$ cat src/rtl/sobel_edge_core.sv
// sobel_edge_core: streaming 3x3 Sobel edge detector with thresholded binary output
//   InPixClk, InRst                 : pixel clock, synchronous active-high reset
//   InPicDe, InPicClr, InPicData    : raster gray stream, one-cycle frame-start pulse
//   OutPicDe, OutPicClr, OutPicData : edge stream (value replicated on IMAGE_C channels), Clr delayed 3
module sobel_edge_core #(
    parameter int IMAGE_W   = 192,
    parameter int IMAGE_H   = 108,
    parameter int IMAGE_DW  = 8,
    parameter int IMAGE_C   = 3,
    parameter int THRESHOLD = 128
) (
    input  logic                        InPixClk,
    input  logic                        InRst,
    input  logic                        InPicDe,
    input  logic                        InPicClr,
    input  logic [IMAGE_DW-1:0]         InPicData,
    output logic                        OutPicDe,
    output logic                        OutPicClr,
    output logic [IMAGE_DW*IMAGE_C-1:0] OutPicData
);
    localparam int CW = $clog2(IMAGE_W);
    localparam int RW = $clog2(IMAGE_H);
    localparam int GW = IMAGE_DW + 3;
    localparam logic [CW-1:0] C_LAST = CW'(IMAGE_W - 1);
    localparam logic [RW-1:0] R_LAST = RW'(IMAGE_H - 1);
    localparam logic [GW-1:0] THR = GW'(THRESHOLD);

    typedef enum logic [1:0] {IDLE, FILL, RUN, FLUSH} state_t;

    state_t                state;
    logic [CW-1:0]         in_col, out_col;
    logic [RW-1:0]         in_row, out_row;
    logic [IMAGE_DW-1:0]   lb1 [IMAGE_W];
    logic [IMAGE_DW-1:0]   lb2 [IMAGE_W];
    // taps p00..p22 in row-major order; column 2 is the newest
    logic [IMAGE_DW-1:0]   win [9];
    logic                  v1, b1, v2, b2;
    logic signed [GW-1:0]  gx, gy, gx_c, gy_c;
    logic [GW-1:0]         mag;
    logic [IMAGE_DW-1:0]   edge_px;
    logic [1:0]            clr_d;
    logic                  accept, launch, in_last, out_last, border;

    function automatic logic signed [GW-1:0] ext(input logic [IMAGE_DW-1:0] p);
        return $signed(GW'(p));
    endfunction

    function automatic logic [GW-1:0] absv(input logic signed [GW-1:0] v);
        return v[GW-1] ? $unsigned(-v) : $unsigned(v);
    endfunction

    assign accept   = !InPicClr && InPicDe && (state == FILL || state == RUN);
    assign launch   = !InPicClr && (state == FLUSH || (state == RUN && InPicDe));
    assign in_last  = in_row == R_LAST && in_col == C_LAST;
    assign out_last = out_row == R_LAST && out_col == C_LAST;
    // the launch counters track the centre pixel, so the border test needs no taps
    assign border   = out_row == '0 || out_row == R_LAST || out_col == '0 || out_col == C_LAST;

    always_comb begin
        gx_c = (ext(win[2]) + (ext(win[5]) <<< 1) + ext(win[8])) -
               (ext(win[0]) + (ext(win[3]) <<< 1) + ext(win[6]));
        gy_c = (ext(win[6]) + (ext(win[7]) <<< 1) + ext(win[8])) -
               (ext(win[0]) + (ext(win[1]) <<< 1) + ext(win[2]));
        mag = absv(gx) + absv(gy);
        edge_px = (!b2 && mag > THR) ? {IMAGE_DW{1'b1}} : {IMAGE_DW{1'b0}};
    end

    // line buffers and window carry no reset: stale contents only ever reach border pixels
    always_ff @(posedge InPixClk) begin
        if (accept) begin
            lb1[in_col] <= InPicData;
            lb2[in_col] <= lb1[in_col];
            win <= '{win[1], win[2], lb2[in_col],
                     win[4], win[5], lb1[in_col],
                     win[7], win[8], InPicData};
        end
    end

    always_ff @(posedge InPixClk) begin
        if (InRst) begin
            state      <= IDLE;
            in_col     <= '0;
            in_row     <= '0;
            out_col    <= '0;
            out_row    <= '0;
            v1         <= 1'b0;
            b1         <= 1'b0;
            v2         <= 1'b0;
            b2         <= 1'b0;
            gx         <= '0;
            gy         <= '0;
            clr_d      <= '0;
            OutPicDe   <= 1'b0;
            OutPicClr  <= 1'b0;
            OutPicData <= '0;
        end else begin
            clr_d     <= {clr_d[0], InPicClr};
            OutPicClr <= clr_d[1];
            v1        <= launch;
            b1        <= border;
            v2        <= v1 && !InPicClr;
            b2        <= b1;
            gx        <= gx_c;
            gy        <= gy_c;
            OutPicDe  <= v2 && !InPicClr;
            if (v2 && !InPicClr)
                OutPicData <= {IMAGE_C{edge_px}};
            if (InPicClr) begin
                state   <= FILL;
                in_col  <= '0;
                in_row  <= '0;
                out_col <= '0;
                out_row <= '0;
            end else begin
                if (accept) begin
                    in_col <= in_col == C_LAST ? '0 : in_col + 1'b1;
                    in_row <= in_col == C_LAST ? in_row + 1'b1 : in_row;
                end
                if (launch) begin
                    out_col <= out_col == C_LAST ? '0 : out_col + 1'b1;
                    out_row <= out_col == C_LAST ? out_row + 1'b1 : out_row;
                end
                case (state)
                    FILL:    if (accept && in_row == RW'(1) && in_col == '0) state <= RUN;
                    RUN:     if (accept && in_last) state <= FLUSH;
                    FLUSH:   if (out_last) state <= IDLE;
                    default: ;
                endcase
            end
        end
    end
endmodule
$ cat config.mk
export PLATFORM = asap7
export DESIGN_NAME = sobel_edge_core
export DESIGN_NICKNAME = d
export VERILOG_FILES = /design/src/rtl/sobel_edge_core.sv
export SDC_FILE = /design/constraint.sdc
export NUM_CORES = 2
export LEC_CHECK = 0
export BUFFER_PORTS_ARGS = -buffer_cell BUFx2_ASAP7_75t_R
export CAP_MARGIN = 20
export CORE_ASPECT_RATIO = 1.2
export CORE_MARGIN = 1.5
export CORE_UTILIZATION = 64
export CORNER = TC
export DETAILED_ROUTE_END_ITERATION = 8
export PLACE_DENSITY = 0.83
export SKIP_CTS_REPAIR_TIMING = 1
export SLEW_MARGIN = 0
export SYNTH_ARGS = -nofsm -noshare
export SYNTH_HDL_FRONTEND = slang
export SYNTH_SLANG_ARGS = --single-unit
$ cat constraint.sdc
# times in ps, capacitances in fF
create_clock -name InPixClk -period 645 [get_ports InPixClk]
set_clock_uncertainty 15 [all_clocks]
set_input_delay 32.25 -clock InPixClk [delete_from_list [all_inputs] [get_ports InPixClk]]
set_output_delay 32.25 -clock InPixClk [all_outputs]
set_load 1 [all_outputs]
==> reports/summary.md <==
The final core utilization is 0.659. The number of sinks driven by the clock tree is 3214, and the number of antenna cells inserted is 0. The final max-slew violation count was 0; the transition time of the tightest slew-check pin was 301 ps. For the remaining max-slew budget at the tightest pin, the log shows 0.0600. The wire length per cell after detailed routing works out to 3.02 µm.

After layout, the design draws a total of 13700 µW. The startpoint kind of the worst setup timing path is a flop. The logs give 0.607 for the final weighted congestion in routability-driven placement and 133 ps for the clock insertion delay at the later pin of the skew report. The number of nets produced by synthesis is 18200. After legalization and detailed placement, the total HPWL measured 34.4 mm.

The sequential element share of the synthesized area came out at 0.417. The share of synthesized registers carrying an async set or reset is 0. The post-layout minimum cycle time was 678 ps; the vias after detailed routing was 159000.

Max-cap violations in this run came to 0. After detailed placement, the total cell area comes to 2200 µm². The run gives -32.8 ps as the worst setup margin.

The checks that failed: negative setup slack. DFFHQNx1_ASAP7_75t_R is the most common cell in the netlist. The compound-gate portion of the synthesized area was 0.266; the arithmetic-cell share of the synthesized area counting full adders, half adders and majority gates was 0.00771. For the global-route wire length before repair, the log shows 78.9 mm. TritonCTS built the clock tree. The total setup violations reported at the end of the flow came out at 93. Dominant delay contributor by cell family on the critical path: simple AND/OR/NAND/NOR gates. Critical path data arrival time: 774 ps.

The number of global-route vias before repair is 137000, and the maximum ir drop on the vdd rail is 16.4 mV. At the worst endpoint, the required time is 741 ps. The most used flip-flop cell after synthesis was DFFHQNx1_ASAP7_75t_R. The total routing resource utilization after global routing is 0.159, and the remaining global-route overflow is 0. The floorplan step defined a die boundary enclosing 3880 µm².

The area growth from synthesis to layout is 2.37%. Derived from the worst setup path, the maximum achievable clock frequency is 1480 MHz. The path class of the tightest hold or removal check is input port to flop.

In this run, distinct cell masters in the synthesized netlist total 37. The tree is rooted in a BUFx16f_ASAP7_75t_R. The leakage dissipation is 2.53 µW, and the final cell area excluding filler cells is 2300 µm².

For this block, the initial DRC count from the detailed router was 4368. The TritonCTS buffer count was 166. The run gives 0 as the number of hold violations in the final report.

The detail route stage leaves a number of antenna-violating nets equal to 0. The count of standard-cell rows is 239, and the H-tree depth is 4. The number of buffers inserted by port buffering was 37.

The run finished, with violations left. In the final design database the tool counted 17300 nets. The number of buffers and inverters on the critical path is 2. The number of iterations in the first detailed-routing pass was 5. The tools report the routed length on M3 as 27.3 mm.

In the final timing run, aggregate negative setup slack is -655 ps. The dominant cell type by area after synthesis is DFFHQNx1_ASAP7_75t_R. Counting instances in the post-synthesis netlist gives the leading cell types as DFFHQNx1_ASAP7_75t_R, NAND2x1_ASAP7_75t_R, AO21x1_ASAP7_75t_R. The wire length on M2 came out at 17.0 mm.

By area the synthesized netlist is led by DFFHQNx1_ASAP7_75t_R, NAND2x1_ASAP7_75t_R, AO21x1_ASAP7_75t_R, OA21x2_ASAP7_75t_R, OA211x2_ASAP7_75t_R. The simple-gate share of the synthesized area came out at 0.215. The highest-delay cell along the critical path was NAND2x1_ASAP7_75t_R.

In this run the worst path has a maximum fanout of 112. The routed length on M4 was 8.63 mm. The cell area after synthesis is 2250 µm², and the biggest cell delay along the critical path is 121 ps. The number of storage elements in the synthesis netlist is 3214. From bottom edge to top edge, the die measures 67.9 µm. In the routed design, unresolved DRC markers number 0. The critical path class is flop to flop. The xor/xnor share of the synthesized area is 0.00521, and the synthesized area divided by synthesized cell count is 0.124 µm². The most numerous cell type found on the critical path is AND3x1_ASAP7_75t_R. Area share of the largest cell type after synthesis: 0.417.

The final worst-path cycle share was 1.05; the fraction of final layout cells sized beyond drive strength 1 was 0.294. The post-CTS clock slew at the launch and capture registers of the worst setup and hold paths was 18 ps; the detail-routed via count per cell was 8.81. STA classifies the critical path endpoint as a flop. Number of warnings reported in the yosys synthesis log: 1.

After synthesis, the largest family of logic cells by area is compound AO/OA/AOI/OAI gates. For the number of I/O pins, the log shows 38. Setup repair after global routing could not meet its margin everywhere. Cell count after synthesis: 18100. Starting utilization of the core area: 0.644.

The post-detailed-routing wire length was 54.5 mm; the maximum number of pins on one net before global-route repair was 127. The horizontal die dimension is 57.1 µm, and the core footprint is 3490 µm². The critical path goes through XOR2x2 > AND3x1 > AND3x1 > BUFx3 > AND3x1 > BUFx10 > NAND2x1 > NAND2x1 > OA21x2. Power spread over the standard cell area amounts to 5960 nW/µm².

Clock tree buffer depth: 4.
==> cells by family (layout without fill, tap and decap cells) <==
| logic type | count (synthesis) | in the layout |
|---|---|---|
| simple gates | 5521 | 5521 |
| compound gates | 5948 | 5948 |
| flops | 3214 | 3214 |
| fa+ha+maj | 97 | 97 |
| xor+xnor | 73 | 73 |
| buf+inv | 3242 | 2461 |
==> final cells by class <==
cell class	instances	area, µm²
Fill cell	17600	1190
Multi-Input combinational cell	11600	1110
Sequential cell	3214	937
Clock buffer	266	88.0
Timing Repair Buffer	669	73.3
Inverter	1504	66.2
Tap cell	719	21.0
Clock inverter	22	3.02
==> state kept, by name (all words and copies together) (netlist names), 2 cells and up, named ones only <==
signal and count:
clr_d 2, gx 11, gy 10, in_col 8
in_row 7, lb1 1536, lb2 1536, out_col 8
out_row 7, state 2, win 72
==> placed cells by master (no fill, tap or decap), types with 3 or more instances in the layout <==
| master | instances |
|---|---|
| DFFHQNx1_ASAP7_75t_R | 3203 |
| NAND2x1_ASAP7_75t_R | 2609 |
| AO21x1_ASAP7_75t_R | 2354 |
| OA21x2_ASAP7_75t_R | 1980 |
| INVx1_ASAP7_75t_R | 1495 |
| OA211x2_ASAP7_75t_R | 1482 |
| AND3x1_ASAP7_75t_R | 806 |
| NOR2x1_ASAP7_75t_R | 779 |
| OR3x1_ASAP7_75t_R | 762 |
| AND2x2_ASAP7_75t_R | 435 |
| BUFx3_ASAP7_75t_R | 381 |
| BUFx24_ASAP7_75t_R | 166 |
| BUFx6f_ASAP7_75t_R | 157 |
| BUFx2_ASAP7_75t_R | 106 |
| OR2x2_ASAP7_75t_R | 98 |
| BUFx10_ASAP7_75t_R | 65 |
| OAI21x1_ASAP7_75t_R | 64 |
| FAx1_ASAP7_75t_R | 63 |
| XNOR2x2_ASAP7_75t_R | 42 |
| AOI21x1_ASAP7_75t_R | 41 |
| MAJx2_ASAP7_75t_R | 34 |
| XOR2x2_ASAP7_75t_R | 31 |
| BUFx4f_ASAP7_75t_R | 28 |
| BUFx16f_ASAP7_75t_R | 19 |
| AND4x1_ASAP7_75t_R | 14 |
| INVx3_ASAP7_75t_R | 13 |
| AND5x1_ASAP7_75t_R | 10 |
| OAI22x1_ASAP7_75t_R | 10 |
| DFFHQNx3_ASAP7_75t_R | 8 |
| BUFx5_ASAP7_75t_R | 8 |
| INVx5_ASAP7_75t_R | 5 |
| OR4x1_ASAP7_75t_R | 5 |
| INVx8_ASAP7_75t_R | 4 |
| OA31x2_ASAP7_75t_R | 4 |
| AO31x2_ASAP7_75t_R | 4 |
| BUFx12f_ASAP7_75t_R | 4 |
| INVx4_ASAP7_75t_R | 3 |
| DFFHQNx2_ASAP7_75t_R | 3 |
==> worst paths after layout <==
kind         slack (ps)  depth (start not counted)  startpoint    endpoint
max                 -33                          9    state[0]  lb2[81][6]
min                   5                          6       InRst    clr_d[1]
max reg2reg         -33                          9    state[0]  lb2[81][6]
min reg2reg          30                          1          v1          v2
==> metal layers <==
layer | share of wire | GRT usage
M2 | 0.31 | 0.363
M3 | 0.50 | 0.339
M4 | 0.16 | 0.0414
M5 | 0.029 | 0.0297
M6 | 0.00086 | 0
M7 | 0 | 0
==> through the flow <==
stage	hold slack, ps	worst slack, ps	instances
after floorplan	33.4	32.6	18100
after global placement	33.9	7.80	17700
after detailed placement	34.4	7.53	17700
after CTS	-85.1	3.84	18000
after global routing	2.66	-11.5	18000
final	4.86	-32.8	18000
==> worst reg2reg max path, stage delays in order, from the launching register on <==
cell	delay, ps
DFFHQNx1_ASAP7_75t_R	68
XOR2x2_ASAP7_75t_R	46
AND3x1_ASAP7_75t_R	72
AND3x1_ASAP7_75t_R	71
BUFx3_ASAP7_75t_R	48
AND3x1_ASAP7_75t_R	37
BUFx10_ASAP7_75t_R	36
NAND2x1_ASAP7_75t_R	204
NAND2x1_ASAP7_75t_R	41
OA21x2_ASAP7_75t_R	27
==> power by group <==
group          internal [µW]  total, µW  leakage (µW)  switching (µW)
registers               6030       6110         0.692            80.3
clock network           3040       5130         0.143            2090
logic                   1280       2460          1.70            1180
total                  10400      13700          2.53            3360
Power figures use the tool's default switching activity.
